`src/rtl/pll_lock_monitor.sv`:
```
// PLL lock monitor: measures clk_i cycles between synchronised ref_i rising edges and
// declares lock after GOOD_PERIODS consecutive in-tolerance periods.
module pll_lock_monitor #(
    parameter int EXP_COUNT    = 16,
    parameter int TOL          = 1,
    parameter int GOOD_PERIODS = 4,
    parameter int TIMEOUT      = 32,
    parameter int CNT_W        = 8
) (
    input  logic             clk_i,
    input  logic             rstn_i,
    input  logic             ref_i,
    output logic             lock_o,
    output logic             err_o,
    output logic [CNT_W-1:0] period_o,
    output logic             period_valid_o,
    output logic [7:0]       loss_cnt_o,
    output logic [1:0]       dbg_state_o
);

    typedef enum logic [1:0] {
        ST_IDLE   = 2'd0,
        ST_TRACK  = 2'd1,
        ST_LOCKED = 2'd2
    } state_t;

    localparam int GC_W = $clog2(GOOD_PERIODS + 1);
    localparam logic [CNT_W:0]   LO_LIM  = (CNT_W+1)'(EXP_COUNT - TOL);
    localparam logic [CNT_W:0]   HI_LIM  = (CNT_W+1)'(EXP_COUNT + TOL);
    localparam logic [CNT_W-1:0] CNT_MAX = '1;
    localparam logic [CNT_W-1:0] TO_VAL  = CNT_W'(TIMEOUT);
    localparam logic [GC_W-1:0]  GC_LAST = GC_W'(GOOD_PERIODS - 1);

    logic             r_sync0;
    logic             r_sync1;
    logic             r_sync2;
    logic [CNT_W-1:0] r_cnt;
    state_t           r_state;
    logic [GC_W-1:0]  r_good_cnt;
    logic             r_lock;
    logic             r_err;
    logic             r_pv;
    logic [CNT_W-1:0] r_period;
    logic [7:0]       r_loss;

    logic             w_rise;
    logic             w_good;
    logic             w_timeout;
    logic [CNT_W-1:0] w_cnt_nxt;
    state_t           w_state_nxt;
    logic [GC_W-1:0]  w_gc_nxt;
    logic             w_lock_nxt;
    logic             w_err_nxt;
    logic             w_pv_nxt;
    logic [CNT_W-1:0] w_period_nxt;
    logic [7:0]       w_loss_nxt;

    // r_sync2 is the edge register; a rise is seen once the level reaches r_sync1.
    assign w_rise    = r_sync1 & ~r_sync2;
    assign w_good    = ({1'b0, r_cnt} >= LO_LIM) && ({1'b0, r_cnt} <= HI_LIM);
    assign w_timeout = (r_cnt == TO_VAL) && !w_rise;
    assign w_cnt_nxt = w_rise ? CNT_W'(1) : ((r_cnt == CNT_MAX) ? r_cnt : r_cnt + CNT_W'(1));

    always_ff @(posedge clk_i) begin
        if (!rstn_i) begin
            r_sync0    <= 1'b0;
            r_sync1    <= 1'b0;
            r_sync2    <= 1'b0;
            r_cnt      <= '0;
            r_state    <= ST_IDLE;
            r_good_cnt <= '0;
            r_lock     <= 1'b0;
            r_err      <= 1'b0;
            r_pv       <= 1'b0;
            r_period   <= '0;
            r_loss     <= '0;
        end else begin
            r_sync0    <= ref_i;
            r_sync1    <= r_sync0;
            r_sync2    <= r_sync1;
            r_cnt      <= w_cnt_nxt;
            r_state    <= w_state_nxt;
            r_good_cnt <= w_gc_nxt;
            r_lock     <= w_lock_nxt;
            r_err      <= w_err_nxt;
            r_pv       <= w_pv_nxt;
            r_period   <= w_period_nxt;
            r_loss     <= w_loss_nxt;
        end
    end

    // A rise always takes priority over the timeout on the same cycle.
    always_comb begin
        w_state_nxt = r_state;
        w_gc_nxt    = r_good_cnt;
        case (r_state)
            ST_IDLE: begin
                if (w_rise) begin
                    w_state_nxt = ST_TRACK;
                    w_gc_nxt    = '0;
                end
            end
            ST_TRACK: begin
                if (w_rise) begin
                    if (w_good) begin
                        w_gc_nxt = r_good_cnt + GC_W'(1);
                        if (r_good_cnt == GC_LAST) begin
                            w_state_nxt = ST_LOCKED;
                        end
                    end else begin
                        w_gc_nxt = '0;
                    end
                end else if (w_timeout) begin
                    w_state_nxt = ST_IDLE;
                    w_gc_nxt    = '0;
                end
            end
            ST_LOCKED: begin
                if (w_rise) begin
                    if (!w_good) begin
                        w_state_nxt = ST_TRACK;
                        w_gc_nxt    = '0;
                    end
                end else if (w_timeout) begin
                    w_state_nxt = ST_IDLE;
                    w_gc_nxt    = '0;
                end
            end
            default: begin
                w_state_nxt = ST_IDLE;
                w_gc_nxt    = '0;
            end
        endcase
    end

    always_comb begin
        w_lock_nxt   = (w_state_nxt == ST_LOCKED);
        w_err_nxt    = (r_state == ST_LOCKED) && (w_state_nxt != ST_LOCKED);
        w_pv_nxt     = w_rise && (r_state != ST_IDLE);
        w_period_nxt = w_pv_nxt ? r_cnt : r_period;
        w_loss_nxt   = r_loss;
        if (w_err_nxt && (r_loss != 8'hFF)) begin
            w_loss_nxt = r_loss + 8'd1;
        end
    end

    assign lock_o         = r_lock;
    assign err_o          = r_err;
    assign period_o       = r_period;
    assign period_valid_o = r_pv;
    assign loss_cnt_o     = r_loss;
    assign dbg_state_o    = r_state;

endmodule

```
`config.mk`:
```
export PLATFORM = asap7
export DESIGN_NAME = pll_lock_monitor
export DESIGN_NICKNAME = d
export VERILOG_FILES = /design/src/rtl/pll_lock_monitor.sv
export SDC_FILE = /design/constraint.sdc
export NUM_CORES = 1
export LEC_CHECK = 0
export BUFFER_PORTS_ARGS = -buffer_cell BUFx3_ASAP7_75t_R
export CAP_MARGIN = 15
export CORE_MARGIN = 1
export CORE_UTILIZATION = 59
export CORNER = TC
export CTS_BUF_LIST = BUFx4_ASAP7_75t_R BUFx8_ASAP7_75t_R
export CTS_CLUSTER_SIZE = 10
export DETAILED_ROUTE_END_ITERATION = 6
export PLACE_DENSITY = 0.83
export SYNTH_ARGS = -nofsm -noshare
export SYNTH_HDL_FRONTEND = slang
export SYNTH_SLANG_ARGS = --single-unit
export TNS_END_PERCENT = 20
```
`constraint.sdc`:
```
# times in ps, capacitances in fF
create_clock -name clk_i -period 350 [get_ports clk_i]
set_input_delay 105 -clock clk_i [delete_from_list [all_inputs] [get_ports clk_i]]
set_output_delay 105 -clock clk_i [all_outputs]
set_load 0.5 [all_outputs]
```
==> flow_metrics.py, run 1 <==
metrics = {
    "floorplanning": {
        "core-area_um2": 36.89,
        "io_pins": 24,
        "die_w_um": 8.282,
        "die_area_um2": 68.59,
        "fp-row-count": 22,
        "die_h_um": 8.282,
        "start_util_pct": 63.12,
    },
    "pwr": {
        "swShare_pct": 21.37,
        "p_switching_uw": 42.89,
        "clockPowerShare_pct": 35.4,
        "ir_drop_mv": 2.718,
        "power_leakage_uw": 0.02645,
        "comb_power_share_pct": 5.4,
        "power.density_mw_per_mm2": 7594,
        "seqPwrFrac_pct": 59.3,
        "p_int_uw": 157.8,
    },
    "setup_path": {
        "critPathCaptureType": "flop",
        "r2r-end": "r_good_cnt[1]",
        "reg2reg_slack_ps": 51,
        "crit_start": "r_cnt[1]",
        "arrival_ps": 343,
        "worstPathRequired_ps": 393,
        "critPathMaxFanout": 11,
        "cp-start-kind": "flop",
        "rr_startpoint": "r_cnt[1]",
        "crit_type": "reg -> reg",
        "rr_worst_depth": 6,
    },
    "synthesis": {
        "ys_types": 33,
        "synth-seq-area-share_pct": 42.58,
        "yosysMostFrequentCell": "DFFHQNx1",
        "synthTopCellsByCount": "DFFHQNx1, INVx1, NAND2x1, OA211x2, AND3x1",
        "netlist.area_leader.share_pct": 42.58,
        "avgSynthCellArea_um2": 0.1286,
        "synth-main-ff-cell": "DFFHQNx1",
        "async_flop_share_pct": 0,
        "synth_seq_cells": 34,
        "syn_area_um2": 23.28,
        "synth_cells": 181,
        "yosysTopAreaCell": "DFFHQNx1",
        "synth_nets": 184,
        "synthTopCellsByArea": "DFFHQNx1, NAND2x1, OA211x2",
        "yosys_warnings": 1,
    },
    "placement": {
        "dp_slack_ps": 48.43,
        "place_congestion": 0.5182,
        "port-buffer-count": 23,
        "dp_hpwl_um": 267.9,
    },
    "finish": {
        "final_nets": 205,
        "antenna_cells": 0,
        "drive_gt1_share_pct": 37.13,
        "final_util_pct": 71.66,
        "area_delta_synth_final_pct": 13.53,
    },
    "route": {
        "dr.pass1.iters": 2,
        "routed_wirelength_um": 358,
        "route.m4.wl_um": 28,
        "viasPerCell": 6.321,
        "drtIter0Drc": 26,
        "wl_per_cell_um": 1.455,
        "drc": 0,
        "num_vias": 1555,
        "wl_m3_um": 165,
        "wl_m2_um": 155,
        "ant_nets": 0,
    },
    "timing": {
        "drv_slew": 0,
        "finalSetupViolCount": 0,
        "tns_ps": 0,
        "hold_viol": 0,
        "slew-limit-headroom_pct": 75.62,
        "layout_worst_path_cycle_share_pct": 85.49,
        "setup_ws_ps": 50.79,
        "hold_slack_ps": 50.01,
        "worst_slew_pin_slew_ps": 78.02,
        "timing.final.crit_period_ps": 299.2,
        "fin_skew_ps": 3.053,
        "max_freq_ghz": 3.342,
        "grt_setup_unrepaired": "false",
    },
    "clock_network": {
        "post-cts-setup-buffer-count": 0,
        "clk_path_buf_depth": 2,
        "cts_tree": "built",
        "cts_resized": 0,
        "cts_root_buf": "BUFx4",
        "cts.sinks": 34,
        "clock_latency_ps": 54,
        "h-tree-depth": 2,
        "clk_pin_slew_worst_paths_ps": 20,
        "postCtsHoldBufs": 0,
        "cts_made_buffers": 5,
    },
    "outcome": {
        "status": "finished, final reports clean",
    },
    "grt": {
        "grt.overflow.total": 0,
        "grt_pass1_vias": 1473,
        "grt_use_total_pct": 7.079,
        "grt_pass1_wl_um": 628,
        "grt_max_degree": 27,
    },
    "min_path": {
        "hp-start": "r_sync0",
        "holdPathStages": 1,
        "hold-path-endpoint": "r_sync1",
        "hp-class": "reg -> reg",
    },
    "run": {
        "drv_cap": 0,
    },
}
## cells in the final DEF (no fill, tap or decap), types with 7 or more instances in the layout
| cell | n |
|---|---|
| OA211x2 | 15 |
| BUFx4 | 7 |
| NAND2x1 | 20 |
| BUFx3 | 23 |
| AND2x2 | 8 |
| DFFHQNx1 | 34 |
| NOR2x1 | 7 |
| AND3x1 | 9 |
| INVx1 | 29 |
## power by group through the flow
| stage | Clock [µW] | Combinational, µW | Sequential (µW) |
|---|---|---|---|
| after global routing | 75.1 | 11.4 | 119 |
| after global placement | 0 | 10.7 | 123 |
| after floorplan | 0 | 10.6 | 122 |
| final | 71.0 | 10.8 | 119 |
| after CTS | 72.1 | 10.8 | 119 |
| after detailed placement | 0 | 10.8 | 124 |
## cell families (layout without fill, tap and decap cells)
group	after synthesis	after routing	share of synthesized area (%)
AND/OR/NAND/NOR	73	73	30.18
flip-flops	34	34	42.58
AO/OA/AOI/OAI	34	34	16.72
buffers and inverters	38	59	9.142
XOR/XNOR	2	2	1.378
## worst max-delay path, stage by stage (launching register included)
cell,delay [ps]
DFFHQNx1,75
OR4x2,60
NOR2x1,16
OA211x2,45
AO32x1,34
AND4x1,31
OA211x2,26
## routing by layer
layer  part of all wire (%)  vias to the layer above  track usage, %
M1                        -                      650               -
M2                       43                      810           15.89
M3                       46                       77           13.32
M4                      7.8                       18           2.681
M5                      2.5                        0           2.748
M6                        0                        0               0
M7                        0                        -               0
## sequential cells by signal, indices dropped and copies added (netlist names)
signal,cells
loss_cnt_o,8
period_o,8
r_cnt,8
r_good_cnt,3
dbg_state_o,2
err_o,1
period_valid_o,1
r_sync0,1
r_sync1,1
r_sync2,1
## metrics by stage
stage,power (µW),std cells,area (µm²)
finish,200.7,246,26.43
global route,205.5,246,26.43
CTS,201.9,246,26.43
detailed placement,134.3,239,25.72
global placement,134.1,239,25.72
floorplan,133.0,181,23.28
## layout make-up
type	instances	area [µm²]
clock buffer	7	0.7144
fill	195	10.45
inverter	29	1.268
multi-input combinational	109	11.24
sequential	34	9.914
tap	44	1.283
timing repair buffer	23	2.012
## how the worst max path moves through the flow
stage	end	slack (ps)
after floorplan	loss_cnt_o[5]	68
after global placement	r_good_cnt[1]	53
after detailed placement	r_good_cnt[1]	48
after CTS	r_good_cnt[1]	50
after global routing	r_good_cnt[1]	41
final	r_good_cnt[1]	51
Power figures use the tool's default switching activity.
==> run 2: changes to the inputs <==
ABC_AREA = 1   (was unset)
CORE_UTILIZATION = 60   (was 59)
==> flow_metrics.py, run 2 <==
metrics = {
    "route": {
        "wl_m2_um": 160,
        "ant_nets": 0,
        "route.m4.wl_um": 28,
        "wl_m3_um": 226,
        "drtIter0Drc": 17,
        "num_vias": 1726,
        "drc": 0,
        "viasPerCell": 6.142,
        "wl_per_cell_um": 1.534,
        "dr.pass1.iters": 3,
        "routed_wirelength_um": 431,
    },
    "synthesis": {
        "synth_cells": 207,
        "synthTopCellsByCount": "DFFHQNx1, INVx1, OA21x2, AOI21x1, NOR2x1",
        "async_flop_share_pct": 0,
        "synth_nets": 210,
        "synth-main-ff-cell": "DFFHQNx1",
        "netlist.area_leader.share_pct": 36.60,
        "synth_seq_cells": 34,
        "yosysMostFrequentCell": "DFFHQNx1",
        "avgSynthCellArea_um2": 0.1309,
        "ys_types": 29,
        "synthTopCellsByArea": "DFFHQNx1, AOI21x1, OA21x2",
        "yosysTopAreaCell": "DFFHQNx1",
        "yosys_warnings": 1,
        "synth-seq-area-share_pct": 36.60,
        "syn_area_um2": 27.09,
    },
    "timing": {
        "worst_slew_pin_slew_ps": 144.2,
        "fin_skew_ps": 3.806,
        "grt_setup_unrepaired": "false",
        "layout_worst_path_cycle_share_pct": 89.97,
        "drv_slew": 0,
        "finalSetupViolCount": 0,
        "tns_ps": 0,
        "max_freq_ghz": 3.176,
        "setup_ws_ps": 35.12,
        "timing.final.crit_period_ps": 314.9,
        "slew-limit-headroom_pct": 54.94,
        "hold_viol": 0,
    },
    "finish": {
        "antenna_cells": 0,
        "final_common_cell": "DFFHQNx1",
        "multi_input_area_um2": 14.86,
        "stdcell_area_um2": 30.88,
        "final_nets": 235,
        "register_area_um2": 9.914,
        "final_cell_mix": "DFFHQNx1, INVx1, BUFx3",
        "nFillCells": 219,
        "area_delta_synth_final_pct": 13.99,
        "drive_gt1_share_pct": 37.34,
    },
    "floorplanning": {
        "die_h_um": 8.719,
        "die_area_um2": 76.02,
        "die_w_um": 8.719,
        "io_pins": 24,
        "start_util_pct": 62.94,
        "core-area_um2": 43.04,
        "fp-row-count": 24,
    },
    "pwr": {
        "power.density_mw_per_mm2": 6840,
        "ir_drop_mv": 1.681,
        "p_switching_uw": 51.00,
        "clockPowerShare_pct": 37.0,
        "swShare_pct": 24.14,
        "p_int_uw": 160.2,
        "seqPwrFrac_pct": 56.0,
        "comb_power_share_pct": 7.0,
        "power_leakage_uw": 0.03021,
        "finalPower_uw": 211.2,
    },
    "clock_network": {
        "h-tree-depth": 2,
        "cts_tree": "built",
        "postCtsHoldBufs": 0,
        "post-cts-setup-buffer-count": 0,
        "clock_latency_ps": 56,
        "cts_root_buf": "BUFx4",
        "cts_resized": 0,
        "clk_path_buf_depth": 2,
        "clk_pin_slew_worst_paths_ps": 22,
        "cts.sinks": 34,
        "cts_made_buffers": 5,
    },
    "grt": {
        "grt_use_total_pct": 7.561,
        "grt_pass1_wl_um": 737,
        "grt.overflow.total": 0,
        "grt_pass1_vias": 1673,
        "grt_max_degree": 16,
    },
    "setup_path": {
        "cp-start-kind": "flop",
        "arrival_ps": 210,
        "critPathMaxFanout": 8,
        "crit_type": "reg -> out",
        "worstPathRequired_ps": 245,
        "crit_start": "dbg_state_o[1]",
        "critPathCaptureType": "output pin",
        "rr_startpoint": "r_cnt[0]",
    },
    "placement": {
        "placement.cell_area_um2": 30.05,
        "dp_slack_ps": 63.40,
        "port-buffer-count": 23,
        "place_congestion": 0.5002,
        "dp_hpwl_um": 339.4,
    },
    "run": {
        "drv_cap": 0,
    },
    "outcome": {
        "status": "finished, final reports clean",
    },
    "min_path": {
        "hp-start": "r_sync0",
        "hp-class": "reg -> reg",
    },
}
run 2: per-stage QoR:
| stage | cells | util (%) | hold slack, ps |
|---|---|---|---|
| CTS | 281 | 71.75 | 49.22 |
| detailed placement | 273 | 69.82 | 49.23 |
| global route | 281 | 71.75 | 51.19 |
| finish | 281 | 71.75 | 49.01 |
| global placement | 273 | 69.82 | 49.01 |
| floorplan | 207 | - | 48.41 |
run 2: cells by family after synthesis:
family	count (synthesis)	share of synthesized area (%)
xor gates and xnor gates	12	7.104
buffers and inverters	43	8.558
DFF	34	36.60
and+or+nand+nor	58	23.74
AOI/OAI and AO/OA	60	24.00
run 2: power groups by stage:
stage	Combinational, µW	Clock [µW]	Sequential, µW
final	14.8	78.2	118
after global routing	15.6	82.7	118
after CTS	14.9	78.6	118
after detailed placement	14.8	0	123
after global placement	14.6	0	123
after floorplan	12.0	0	123
run 2: path summary, 6_finish.rpt:
check                   end  slack, ps  depth (start not counted)
max reg2reg   loss_cnt_o[1]         58                          6
min reg2reg         r_sync1         49                          1
min                 r_sync1         49                          1
max          dbg_state_o[1]         35                          2
run 2: worst max-delay path, cell delays in order, from the launching register on:
cell,delay [ps]
DFFHQNx1,83
INVx1,41
BUFx3,30
run 2: area by class of cell:
cell class                      instances  share of cell area, %
Inverter                               36                  5.477
Multi-Input combinational cell        130                  48.11
Sequential cell                        34                  32.11
Timing Repair Buffer                   25                  7.082
Clock buffer                            6                  2.219
Clock inverter                          2                 0.4721
Tap cell                               48                  4.533
run 2: routing by layer:
metal / track usage (%) / share of wire (%) / vias up
M6: 0 / 0 / 0
M1: - / - / 713
M5: 3.030 / 3.5 / 0
M2: 14.83 / 37 / 928
M7: 0 / 0 / -
M3: 16.09 / 52 / 63
M4: 2.681 / 6.5 / 22
==> run 3: changes to the inputs <==
PLACE_DENSITY = 0.81   (was 0.83)
SLEW_MARGIN = 10   (was unset)
==> flow_metrics.py, run 3 (same netlist as run 2, synthesis figures left out) <==
metrics = {
    "route": {
        "routed_wirelength_um": 442,
        "drc": 0,
        "viasPerCell": 6.107,
        "dr.pass1.iters": 4,
        "num_vias": 1716,
        "ant_nets": 0,
        "route.m4.wl_um": 26,
        "wl_m2_um": 176,
        "wl_m3_um": 222,
        "drtIter0Drc": 6,
        "wl_per_cell_um": 1.573,
    },
    "clock_network": {
        "clock_latency_ps": 55,
        "postCtsHoldBufs": 0,
        "cts_resized": 0,
        "post-cts-setup-buffer-count": 0,
        "h-tree-depth": 2,
        "cts.sinks": 34,
        "cts_made_buffers": 5,
        "cts_root_buf": "BUFx4",
        "clk_pin_slew_worst_paths_ps": 21,
        "cts_tree": "built",
        "clk_path_buf_depth": 2,
    },
    "grt": {
        "grt_pass1_wl_um": 746,
        "grt_max_degree": 12,
        "grt_use_total_pct": 7.542,
        "grt.overflow.total": 0,
        "grt_pass1_vias": 1653,
    },
    "finish": {
        "final_nets": 235,
        "drive_gt1_share_pct": 37.34,
        "final_util_pct": 71.78,
        "final_cell_mix": "DFFHQNx1, INVx1, BUFx3",
        "area_delta_synth_final_pct": 14.05,
        "final_common_cell": "DFFHQNx1",
        "antenna_cells": 0,
        "nFillCells": 239,
        "fin_cells": 281,
    },
    "setup_path": {
        "arrival_ps": 206,
        "critPathBufInv": 2,
        "cp-start-kind": "flop",
        "worstPathRequired_ps": 245,
        "crit_end": "dbg_state_o[1]",
        "worst_path_max_delay_cell": "DFFHQNx1",
        "critPathMaxFanout": 8,
        "crit_start": "dbg_state_o[1]",
        "r2r-end": "loss_cnt_o[5]",
        "cp_slowest_stage_delay_ps": 84,
        "cp_top_family": "flip-flops",
        "rr_startpoint": "r_cnt[0]",
        "rr_worst_depth": 6,
        "path_cells": "INVx1 > BUFx3",
        "cp.depth": 2,
        "critPathCaptureType": "output pin",
        "crit_type": "reg -> out",
        "reg2reg_slack_ps": 60,
    },
    "timing": {
        "drv_slew": 0,
        "worst_slew_pin_slew_ps": 142.7,
        "timing.final.crit_period_ps": 311.1,
        "tns_ps": 0,
        "hold_viol": 0,
        "fin_skew_ps": 3.733,
        "layout_worst_path_cycle_share_pct": 88.90,
        "slew-limit-headroom_pct": 55.41,
        "grt_setup_unrepaired": "false",
        "hold_slack_ps": 49.77,
        "max_freq_ghz": 3.214,
        "finalSetupViolCount": 0,
    },
    "floorplanning": {
        "start_util_pct": 62.94,
        "die_area_um2": 76.02,
        "die_w_um": 8.719,
        "fp-row-count": 24,
        "io_pins": 24,
        "die_h_um": 8.719,
        "core-area_um2": 43.04,
    },
    "placement": {
        "place_inst": 273,
        "place_congestion": 0.5141,
        "port-buffer-count": 23,
        "dp_hpwl_um": 351.1,
    },
    "outcome": {
        "status": "finished, final reports clean",
    },
    "run": {
        "drv_cap": 0,
    },
    "pwr": {
        "ir_drop_mv": 1.618,
        "power_leakage_uw": 0.03023,
        "power.density_mw_per_mm2": 6883,
    },
    "min_path": {
        "hp-class": "reg -> reg",
    },
}
==> run 3: cell count changes in the layout (fill, tap and decap cells not counted), sizes merged <==
cell	previous run	this run
INV	38	37
BUF	31	32
==> run 3: area by class of cell <==
class                           instances  area (µm²)  area share (%)
Multi-Input combinational cell        130       14.86           48.09
Sequential cell                        34       9.914           32.09
Timing Repair Buffer                   25       2.187           7.079
Inverter                               36       1.691           5.474
Tap cell                               48       1.400           4.530
Clock buffer                            7      0.7873           2.548
Clock inverter                          1     0.05832          0.1888
==> run 3: through the flow <==
step	total power (µW)	cell area, µm²	worst slack [ps]
CTS	213.2	30.90	39.00
finish	212.7	30.90	38.86
global placement	137.7	30.05	71.73
floorplan	135.0	27.09	94.95
detailed placement	138.0	30.05	65.31
global route	217.0	30.90	31.40
==> run 3: worst min-delay path by stage <==
stage	cells past startpoint	slack, ps	to	startpoint
floorplan	1	48	r_sync1	r_sync0
global placement	1	50	r_sync1	r_sync0
detailed placement	1	50	r_sync1	r_sync0
CTS	1	50	r_sync1	r_sync0
global route	1	50	r_sync1	r_sync0
finish	1	50	r_sync1	r_sync0
==> run 3: per-layer routing <==
layer  vias up  share of wire [%]  global-route usage [%]
M1         713                  -                       -
M2         921                 40                   16.24
M3          60                 50                   14.88
M4          22                5.9                   2.788
M5           0                3.8                   2.806
M6           0                  0                       0
M7           -                  0                       0
==> run 3: where the power goes <==
part	total, µW	switching [µW]	internal [µW]
Combinational	14.8	8.33	6.47
Sequential	118	2.00	116
Clock	79.4	38.4	41.0
Total	213	48.7	164
